File: src/rtl/int8_dual_acc.sv
// Dual-lane saturating dot-product accumulator for int8 product pairs.
// Each accepted beat adds the two 16-bit signed products into per-lane
// partial sums; after `len` beats the sums are presented with a valid/ready
// handshake and a sticky saturation flag covering both lanes.
module int8_dual_acc #(
  parameter int ACC_W = 32,
  parameter int LEN_W = 8
) (
  input  logic                    clk,
  input  logic                    rst_n,
  input  logic                    in_valid,
  output logic                    in_ready,
  input  logic signed [15:0]      ac,
  input  logic signed [15:0]      bc,
  input  logic [LEN_W-1:0]        len,
  output logic                    out_valid,
  input  logic                    out_ready,
  output logic signed [ACC_W-1:0] acc_a,
  output logic signed [ACC_W-1:0] acc_b,
  output logic                    ovf
);

  localparam logic signed [ACC_W-1:0] ACC_MAX = {1'b0, {(ACC_W-1){1'b1}}};
  localparam logic signed [ACC_W-1:0] ACC_MIN = {1'b1, {(ACC_W-1){1'b0}}};

  typedef enum logic [1:0] {
    S_IDLE,
    S_ACCUM,
    S_HOLD
  } state_t;

  state_t                  state_q, state_d;
  logic [LEN_W-1:0]        cnt_q, cnt_d;
  logic [LEN_W-1:0]        len_q, len_d;
  logic signed [ACC_W-1:0] pa_q, pa_d;
  logic signed [ACC_W-1:0] pb_q, pb_d;
  logic                    flag_q, flag_d;
  logic signed [ACC_W-1:0] acc_a_q, acc_a_d;
  logic signed [ACC_W-1:0] acc_b_q, acc_b_d;
  logic                    ovf_q, ovf_d;

  logic                    accept;
  logic                    consume;
  logic                    first;
  logic                    last;
  logic [LEN_W-1:0]        len_eff;
  logic signed [ACC_W-1:0] base_a, base_b;
  logic signed [ACC_W-1:0] sum_a, sum_b;
  logic                    sat_a, sat_b;
  logic                    flag_new;

  // One extra bit of headroom; the top two bits disagree exactly on overflow.
  function automatic logic signed [ACC_W:0] wide_add(
    input logic signed [ACC_W-1:0] a,
    input logic signed [15:0]      b
  );
    wide_add = {a[ACC_W-1], a} + {{(ACC_W-15){b[15]}}, b};
  endfunction

  function automatic logic signed [ACC_W-1:0] clamp(input logic signed [ACC_W:0] w);
    if (w[ACC_W] != w[ACC_W-1]) clamp = w[ACC_W] ? ACC_MIN : ACC_MAX;
    else                        clamp = w[ACC_W-1:0];
  endfunction

  function automatic logic clipped(input logic signed [ACC_W:0] w);
    clipped = (w[ACC_W] != w[ACC_W-1]);
  endfunction

  // Handshake decode; in_ready is held low throughout reset.
  always_comb begin
    in_ready = rst_n & ((state_q != S_HOLD) | out_ready);
    accept   = in_valid & in_ready;
    consume  = (state_q == S_HOLD) & out_ready;
    // A beat arriving outside ACCUM (IDLE, or HOLD while consuming) opens a new vector.
    first    = (state_q != S_ACCUM);
    len_eff  = (len == '0) ? LEN_W'(1) : len;
    last     = first ? (len_eff == LEN_W'(1)) : (cnt_q == (len_q - LEN_W'(1)));
    base_a   = first ? '0 : pa_q;
    base_b   = first ? '0 : pb_q;
    sum_a    = clamp(wide_add(base_a, ac));
    sum_b    = clamp(wide_add(base_b, bc));
    sat_a    = clipped(wide_add(base_a, ac));
    sat_b    = clipped(wide_add(base_b, bc));
    flag_new = (first ? 1'b0 : flag_q) | sat_a | sat_b;
  end

  // Next-state: accumulate, finish a vector, or retire a presented result.
  always_comb begin
    state_d = state_q;
    cnt_d   = cnt_q;
    len_d   = len_q;
    pa_d    = pa_q;
    pb_d    = pb_q;
    flag_d  = flag_q;
    acc_a_d = acc_a_q;
    acc_b_d = acc_b_q;
    ovf_d   = ovf_q;
    if (accept) begin
      if (first) len_d = len_eff;
      if (last) begin
        acc_a_d = sum_a;
        acc_b_d = sum_b;
        ovf_d   = flag_new;
        pa_d    = '0;
        pb_d    = '0;
        cnt_d   = '0;
        flag_d  = 1'b0;
        state_d = S_HOLD;
      end else begin
        pa_d    = sum_a;
        pb_d    = sum_b;
        flag_d  = flag_new;
        cnt_d   = first ? LEN_W'(1) : cnt_q + LEN_W'(1);
        state_d = S_ACCUM;
      end
    end else if (consume) begin
      state_d = S_IDLE;
    end
  end

  // State and datapath registers.
  always_ff @(posedge clk or negedge rst_n) begin
    if (!rst_n) begin
      state_q <= S_IDLE;
      cnt_q   <= '0;
      len_q   <= '0;
      pa_q    <= '0;
      pb_q    <= '0;
      flag_q  <= 1'b0;
      acc_a_q <= '0;
      acc_b_q <= '0;
      ovf_q   <= 1'b0;
    end else begin
      state_q <= state_d;
      cnt_q   <= cnt_d;
      len_q   <= len_d;
      pa_q    <= pa_d;
      pb_q    <= pb_d;
      flag_q  <= flag_d;
      acc_a_q <= acc_a_d;
      acc_b_q <= acc_b_d;
      ovf_q   <= ovf_d;
    end
  end

  // Registered outputs.
  always_comb begin
    out_valid = (state_q == S_HOLD);
    acc_a     = acc_a_q;
    acc_b     = acc_b_q;
    ovf       = ovf_q;
  end

endmodule

File: config.mk
export PLATFORM = ihp-sg13g2
export DESIGN_NAME = int8_dual_acc
export DESIGN_NICKNAME = d
export VERILOG_FILES = /design/src/rtl/int8_dual_acc.sv
export SDC_FILE = /design/constraint.sdc
export NUM_CORES = 1
export LEC_CHECK = 0
export ABC_AREA = 1
export BUFFER_PORTS_ARGS = -buffer_cell sg13g2_buf_2
export CORE_AREA = 20 20 199 202
export DETAILED_ROUTE_END_ITERATION = 8
export DIE_AREA = 0 0 219 222
export PLACE_DENSITY = 0.73
export SLEW_MARGIN = 20
export SYNTH_ARGS = -nofsm -noshare
export SYNTH_HDL_FRONTEND = slang
export SYNTH_SLANG_ARGS = --single-unit
File: constraint.sdc
create_clock -name clk -period 4.15 [get_ports clk]
set_clock_uncertainty 0.2 [all_clocks]
set_input_delay 0.2075 -clock clk [delete_from_list [all_inputs] [get_ports clk]]
set_output_delay 0.2075 -clock clk [all_outputs]
set_load 0.03 [all_outputs]
==> out/metrics.cfg, run 1 <==
[drt]
dr.pass1.iters=5
num_vias=8227
via_per_inst=5.63
drc=0
wl_mm=33.1
wl_per_cell_um=22.7
drt_iter0_markers=327
ant_nets=0
wl_metal2_mm=18.2
wl_metal4_um=981
wl_metal3_mm=13.9

[clocking]
cts_tree=done
postCtsSetupBuffers=0
cts_max_level=5
numCtsBuffers=49
root_buffer=buf_8
clock_latency_ns=0.37
post_cts_resized=0
cts.sinks=148
clk_path_buf_depth=3
path_clk_slew_ns=0.03

[synthesis]
synthDistinctLibCells=34
syn_nets=1279
synth_flop_cell=dfrbpq_1
yosysSeqAreaShare_pct=42.0
synth_mux_area_share_pct=3.85
syn_area_per_cell_um2=14.0
synth_compound_area_share_pct=9.57
synth_area_mm2=0.0173
synth-simple-area-share_pct=26.4
ys_ff_latch=148
syn-instance-count=1235
yosys_warnings=1
synth_comb_area_leader=simple AND/OR/NAND/NOR gates
synth-xor-area-share_pct=7.99

[power_and_ir_drop]
power_density_mw_per_mm2=327
power.share.clock_pct=25.8
ir_drop_v=0.0160
p_total_mw=6.49
internal_power_mw=4.58
switchingPower_mw=1.92
p_leak_nw=869
share_comb_of_total_power_pct=31.0
swShare_pct=29.5
p_seq_share_pct=43.2

[layout]
nFillCells=1664
final_cell_mix=nand2_1 (268), inv_1 (168), dfrbpq_1 (148), o21ai_1 (144), buf_2 (114)
seq_area_mm2=0.00725
drive_gt1_share_pct=16.1
area_growth_pct=15.2
multi_input_area_mm2=0.00824
final_common_cell=nand2_1
nNetsFinal=1494
diodes=0

[timing]
hold_viol=0
period_share_pct=90.4
setup_viol=0
rsz0062_at_grt=false
max-slew-margin-rel_pct=84.8
timing.fmax_ghz=0.267
worst_pin_slew_ns=0.382
report.final.slew_viol_count=0
setup-tns-final_ns=0
min_period_ns=3.75
drv_fanout=1

[setup_path]
cp.arrival_ns=3.80
cp_slowest_cell=dfrbpq_1
required_ns=4.20
r2r_slack_ns=0.40
path_class=reg -> reg
crit-reg2reg-capture=acc_a[4]
cp-start-kind=flop
r2r_start=state_q[0]
critPathMostFrequentCell=nand2_2
cp-end-kind=flop
r2r.worst_path.cells=42
crit_fanout=8
critPathMaxStageDelay_ns=0.25

[job]
drv_cap=0

[die]
ios=111
die_area_mm2=0.0486
initial_core_util_pct=54.4
rows=47
core_mm2=0.0317
die_x_um=219
n_tap_cell=0
die_h_um=222

[global_route]
antenna_found_initial=0
metal4_usage_pct=0.239
use_metal2_pct=23.3
grt.total_usage_pct=9.07
grt_overflow=0
grt_pass1_wl_mm=52.3
grt_max_degree=17
grtUsagemetal3_pct=13.9
grt.busiest_layer=Metal2
grt_pass1_vias=8334

[status]
outcome=finished with violations
violations=max-fanout violations

[placed_design]
portBuffers=110
hpwl_mm=25.4
place_congestion=0.507

[min_path]
hold_depth=7
min_from=ac[0]
whs_endpoint=pa_q[0]
min_path_type=in -> reg

-- Yosys cell counts (3+ instances only) --
| library cell | instances | area share (%) |
|---|---|---|
| mux2_2 | 6 | 0.69 |
| inv_1 | 156 | 4.9 |
| mux2_1 | 30 | 3.2 |
| nor4_1 | 3 | 0.19 |
| a21oi_1 | 28 | 1.5 |
| a21o_1 | 6 | 0.44 |
| nand2_1 | 268 | 11 |
| xor2_1 | 18 | 1.5 |
| nor3_1 | 31 | 1.6 |
| buf_8 | 19 | 2.6 |
| nand4_1 | 7 | 0.44 |
| and2_1 | 4 | 0.21 |
| buf_4 | 7 | 0.59 |
| buf_1 | 24 | 1.0 |
| nand2_2 | 55 | 3.5 |
| o21ai_1 | 144 | 7.6 |
| dfrbpq_1 | 148 | 42 |
| nand3_1 | 37 | 1.9 |
| nand2b_1 | 15 | 0.79 |
| xnor2_1 | 77 | 6.5 |
| nor2b_1 | 24 | 1.3 |
| nor2_1 | 107 | 4.5 |
| and3_1 | 3 | 0.22 |
| inv_4 | 3 | 0.19 |
-- per-layer routing --
metal / vias to the layer above / share of wire, %
Metal5: - / 0.18
Metal4: 4 / 3.0
Metal3: 146 / 42
Metal2: 3643 / 55
Metal1: 4434 / -
-- area by class of cell --
| type | count | area share, % |
|---|---|---|
| repair buffers | 220 | 9.66 |
| flip-flops and latches | 148 | 36.5 |
| inverters | 161 | 4.51 |
| multi-input cells | 870 | 41.5 |
| clock inverters | 12 | 0.329 |
| clock buffers | 49 | 7.57 |
-- power groups by stage --
stage | clock network (mW) | registers [mW] | logic, mW
floorplan | 0 | 2.97 | 1.35
global placement | 0 | 2.82 | 1.96
detailed placement | 0 | 2.82 | 2.00
CTS | 1.68 | 2.81 | 2.02
global route | 1.75 | 2.84 | 2.24
finish | 1.67 | 2.81 | 2.01
-- critical path, delay by kind of cell, from the launching register on --
kind            cells  cell delay, ns
flops               1            0.25
simple gates       35            2.39
compound gates      1            0.06
mux                 1            0.11
buf+inv             5            0.60
-- worst max path at each step --
stage,from,endpoint,slack [ns],cells past startpoint
after floorplan,state_q[0],acc_b[21],1.17,37
after global placement,state_q[0],acc_b[9],0.52,36
after detailed placement,state_q[0],pa_q[9],0.43,43
after CTS,state_q[0],pa_q[9],0.44,43
after global routing,state_q[0],acc_b[9],0.007,36
final,state_q[0],acc_a[4],0.40,42
-- cell families (layout without fill, tap and decap cells) --
group,after synthesis,after routing
compound gates,179,179
xor+xnor,95,95
buf+inv,217,442
flops,148,148
mux,36,36
simple gates,560,560
-- registers in the layout (all words and copies together), names as in the netlist --
name,cells
state_q,2
pb_q,32
pa_q,32
acc_b,32
cnt_q,8
len_q,8
ovf,1
flag_q,1
acc_a,32
-- metrics by stage --
stage	hold slack, ns	cell area, µm²	cells	setup slack [ns]	util [%]
global route	0.0784	19900	1460	0.00675	62.7
global placement	0.0815	18100	1386	0.520	57.1
finish	0.0694	19900	1460	0.399	62.7
detailed placement	0.0883	18100	1386	0.434	57.1
floorplan	0.0704	17300	1235	1.17	-
CTS	0.0350	19900	1460	0.437	62.7
-- timing repair --
action | CTS | global route
hold buffers | 13 | 0
endpoints found under the hold margin | 15 | 0
endpoints found under the setup margin | 0 | 0
Power figures use the tool's default switching activity.
==> run 2, diff against run 1 <==
GPL_TIMING_DRIVEN = 0   (was default)
==> run 2 against run 1 <==
Compared with the run above:
- sequential power barely moved
- critical path depth fell by 19
- clock power barely moved
- die area did not move
- non-clock buffer count rose by 39
- sequential cell count did not move
- core utilization rose by 2.4 points
- the run still ends with max-fanout violations unresolved
- count of clock-buffer cells in the layout did not move
- via count rose by 3.8%
- sequential share of layout area fell by 1.3 points
- first-iteration DRC count rose by 18%
==> out/metrics.cfg, run 2 (synthesis results as in run 1) <==
[status]
outcome=finished with violations
violations=max-fanout violations

[global_route]
grt.total_usage_pct=9.92
grt_max_degree=17
grt_pass1_wl_mm=55.9
grt_pass1_vias=8616
grt_overflow=0
antenna_found_initial=0

[timing]
setup_viol=0
min_period_ns=3.92
max-slew-margin-rel_pct=88.5
drv_fanout=1
worst_pin_slew_ns=0.287
timing.fmax_ghz=0.255
worst_slack_ns=0.229
hold_viol=0
period_share_pct=94.5
setup-tns-final_ns=0
report.final.slew_viol_count=0
fin_worst_hold_slack_ns=0.0314

[clocking]
cts_max_level=5
root_buffer=buf_8
path_clk_slew_ns=0.03
clk_path_buf_depth=3
numCtsBuffers=49
cts.sinks=148
clock_latency_ns=0.37
cts_tree=done

[die]
rows=47
initial_core_util_pct=54.4
ios=111
n_tap_cell=0
core_mm2=0.0317
die_area_mm2=0.0486
die_h_um=222
die_x_um=219

[setup_path]
cp-end-kind=flop
cp-start-kind=flop
cp_slowest_cell=dlygate4sd2_1
path_class=reg -> reg
crit_fanout=8
crit_chain=inv_4, nor2_2, buf_4, buf_2, buf_2, buf_2, buf_1, buf_2, buf_1, buf_2, buf_8, buf_2, nand4_1, nor4_1, nand4_1, o21ai_1, nand2_2, inv_2, dlygate4sd2_1, buf_4, buf_1, buf_4, mux2_1
critPathMaxStageDelay_ns=0.29
cp.arrival_ns=3.97
critPathMostFrequentCell=buf_2
required_ns=4.20

[layout]
diodes=0
final_util_pct=65.1
area_growth_pct=19.6
final_common_cell=nand2_1
nNetsFinal=1533
instances_no_fill=1499
drive_gt1_share_pct=18.3
final_cell_mix=nand2_1 (268), inv_1 (168), dfrbpq_1 (148), o21ai_1 (144), buf_2 (123)
design_area_mm2=0.0206

[drt]
wl_mm=36.0
wl_metal2_mm=18.7
wl_metal3_mm=15.6
via_per_inst=5.70
wl_metal4_mm=1.62
drc=0
wl_per_cell_um=24.0
drt_iter0_markers=387
ant_nets=0
dr.pass1.iters=5
num_vias=8539

[placed_design]
dp_cells=1421
dp_slack_ns=-0.707
portBuffers=109
dpl_cell_area_mm2=0.0188
hpwl_mm=28.4
place_congestion=0.504

[power_and_ir_drop]
power_density_mw_per_mm2=317
p_total_mw=6.54
ir_drop_v=0.00420
p_leak_nw=835

[min_path]
min_path_type=in -> async

[job]
drv_cap=0

run 2: changes by cell type in the layout (fill, tap and decap cells not counted):
cell,before,now
buf_8,33,52
buf_2,114,123
buf_4,0,9
buf_16,16,18
dlygate4sd2_1,0,2
buf_1,93,92
dlygate4sd3_1,13,12
run 2: layer usage:
layer   share of wire [%]  up-vias  track usage (%)
Metal1                  -     4514                -
Metal2                 52     3799             24.9
Metal3                 43      218             15.7
Metal4                4.5        8            0.249
Metal5              0.028        -                0
run 2: power by group:
part           total, mW  switching (mW)  internal, mW
Clock               1.66           0.509          1.15
Combinational       2.08            1.24         0.845
Sequential          2.80           0.167          2.63
run 2: final timing paths:
check / startpoint / end / slack (ns) / depth (start not counted)
max in group asynchronous: rst_n / acc_a[27] / 2.95 / 5
min in group clk: ac[0] / pa_q[0] / 0.05 / 7
worst min-delay path: rst_n / pb_q[1] / 0.03 / 2
worst max-delay path: state_q[0] / acc_a[27] / 0.23 / 23
worst max register to register: state_q[0] / acc_a[27] / 0.23 / 23
worst min register to register: pb_q[29] / pb_q[29] / 0.10 / 2
run 2: what timing repair did:
action,CTS,global route
gates cloned,0,0
hold buffers,12,0
gates resized for setup,9,7
hold endpoints to repair,12,0
setup buffers,1,4
pin swaps,2,1
setup endpoints to repair,80,111
run 2: critical path: cells and delay by family (launching register included):
| family | cells | cell delay (ns) |
|---|---|---|
| buf+inv | 16 | 2.31 |
| simple gates | 5 | 0.72 |
| flops | 1 | 0.25 |
| mux | 1 | 0.17 |
| compound gates | 1 | 0.13 |
run 2: area by class of cell:
cell class                      instances  area (µm²)
Fill cell                            1641       11100
Timing Repair Buffer                  203        1810
Sequential cell                       148        7250
Clock inverter                         12        65.3
Buffer                                 56         864
Inverter                              161         896
Multi-Input combinational cell        870        8240
Clock buffer                           49        1500
==> run 3, diff against run 2 <==
PLACE_DENSITY = 0.72   (was 0.73)
==> run 3 against run 2 <==
Compared with the run above:
- the run still ends with max-fanout violations unresolved
- wire length is 0.29% higher
- total power is 0.20% higher
- clock power hardly changed
- global-route usage is 0.056 points higher
- hold slack worse by 0.018 ns
- setup slack better by 0.065 ns
- sequential share of layout area hardly changed
- register-to-register slack better by 0.06 ns
- die area stayed put
- cell area is 0.14% higher
- fmax is 1.7% higher
- highest routed layer is now Metal4
==> out/metrics.cfg, run 3 (synthesis results as in run 1) <==
[status]
outcome=finished with violations
violations=max-fanout violations

[setup_path]
cp-start-kind=flop
r2r_slack_ns=0.29
crit_fanout=8
cp_slowest_cell=dlygate4sd2_1
crit_family=buffers and inverters
critPathMaxStageDelay_ns=0.26
path_class=reg -> reg
cp-end-kind=flop
crit_chain=inv_4, nor2_2, buf_4, buf_2, buf_2, buf_2, buf_1, buf_2, buf_1, buf_2, buf_8, buf_2, nand4_1, nor4_1, nand4_1, o21ai_1, nand2_2, inv_2, dlygate4sd2_1, buf_4, buf_2, buf_4, mux2_1
crit_buf_inv=16
cp.arrival_ns=3.91
critPathMostFrequentCell=buf_2
required_ns=4.20

[layout]
diodes=0
design_area_mm2=0.0207
drive_gt1_share_pct=18.3
final_cell_mix=nand2_1 (268), inv_1 (168), dfrbpq_1 (148), o21ai_1 (144), buf_2 (124)
instances_no_fill=1504
final_util_pct=65.2
final_common_cell=nand2_1
area_growth_pct=19.8
nNetsFinal=1538

[power_and_ir_drop]
power_density_mw_per_mm2=317
p_leak_nw=837
ir_drop_v=0.00449

[clocking]
numCtsBuffers=49
path_clk_slew_ns=0.02
clk_path_buf_depth=3
cts_tree=done
root_buffer=buf_8
cts_max_level=5
cts.sinks=148
clock_latency_ns=0.37

[global_route]
grt.total_usage_pct=9.98
antenna_found_initial=0
grt_pass1_wl_mm=56.4
grt_overflow=0
grt_max_degree=17
grt_pass1_vias=8736

[timing]
report.final.slew_viol_count=0
setup_viol=0
min_period_ns=3.86
fin_worst_hold_slack_ns=0.0136
hold_viol=0
worst_pin_slew_ns=0.271
rsz0062_at_grt=false
max-slew-margin-rel_pct=89.2
period_share_pct=92.9
timing.fmax_ghz=0.259
drv_fanout=1

[drt]
wl_per_cell_um=24.0
via_per_inst=5.65
wl_mm=36.1
ant_nets=0
drt_iter0_markers=452
drc=0
num_vias=8498
dr.pass1.iters=5

[min_path]
min_path_type=in -> reg

[die]
rows=47
ios=111
n_tap_cell=0
die_area_mm2=0.0486
core_mm2=0.0317
die_x_um=219
initial_core_util_pct=54.4
die_h_um=222

[placed_design]
portBuffers=109
dpl_cell_area_mm2=0.0188
place_congestion=0.502
dp_cells=1423
hpwl_mm=28.1

[job]
drv_cap=0

==> run 3: path summary, 6_finish.rpt <==
check | startpoint | endpoint | cells past startpoint
worst max-delay path | state_q[0] | acc_a[28] | 23
worst min register to register | pb_q[29] | pb_q[29] | 2
min in group asynchronous | rst_n | pa_q[9] | 3
max in group asynchronous | rst_n | pb_q[13] | 5
worst min-delay path | in_valid | pb_q[29] | 5
worst max register to register | state_q[0] | acc_a[28] | 23
==> run 3: layout make-up <==
type / count / area [µm²]
plain buffers: 56 / 865
clock buffers: 49 / 1500
clock inverters: 12 / 65.3
fillers: 1626 / 11100
inverters: 161 / 896
multi-input cells: 870 / 8240
flip-flops and latches: 148 / 7250
repair buffers: 208 / 1840
==> run 3: routing by layer <==
metal   part of all wire [%]  global-route usage [%]  routed length, µm  vias to the layer above
Metal5                     0                       0                  0                        -
Metal1                     -                       -                  -                     4518
Metal4                   3.9                   0.249               1400                        0
Metal3                    45                    15.9              16100                      181
Metal2                    52                    24.8              18600                     3799
==> run 3: worst reg2reg max path: stages (launching register included) <==
cell           delay (ns)
dfrbpq_1             0.24
inv_4                0.05
nor2_2               0.11
buf_4                0.13
buf_2                0.16
buf_2                0.14
buf_2                0.14
buf_1                0.13
buf_2                0.17
buf_1                0.14
buf_2                0.16
buf_8                0.10
buf_2                0.14
nand4_1              0.15
nor4_1               0.17
nand4_1              0.18
o21ai_1              0.13
nand2_2              0.16
inv_2                0.07
dlygate4sd2_1        0.26
buf_4                0.17
buf_2                0.13
buf_4                0.15
mux2_1               0.18
==> run 3: power breakdown <==
group	switching (mW)	internal [mW]
clock	0.514	1.15
sequential	0.165	2.63
combinational	1.25	0.846
total	1.93	4.63
==> run 3: what timing repair did <==
action / CTS / global route
pin swaps: 1 / 3
resized for setup: 7 / 10
endpoints found under the setup margin: 76 / 121
endpoints found under the hold margin: 11 / 0
hold buffers: 11 / 0
setup buffers: 0 / 9
==> run 3: per-stage QoR <==
stage | total power, mW | setup TNS, ns | setup slack (ns)
floorplan | 4.32 | 0 | 1.17
global placement | 4.81 | 0 | 0.350
detailed placement | 4.87 | -18.83 | -0.620
CTS | 6.56 | 0 | 0.00753
global route | 6.90 | 0 | 0.0227
finish | 6.56 | 0 | 0.294
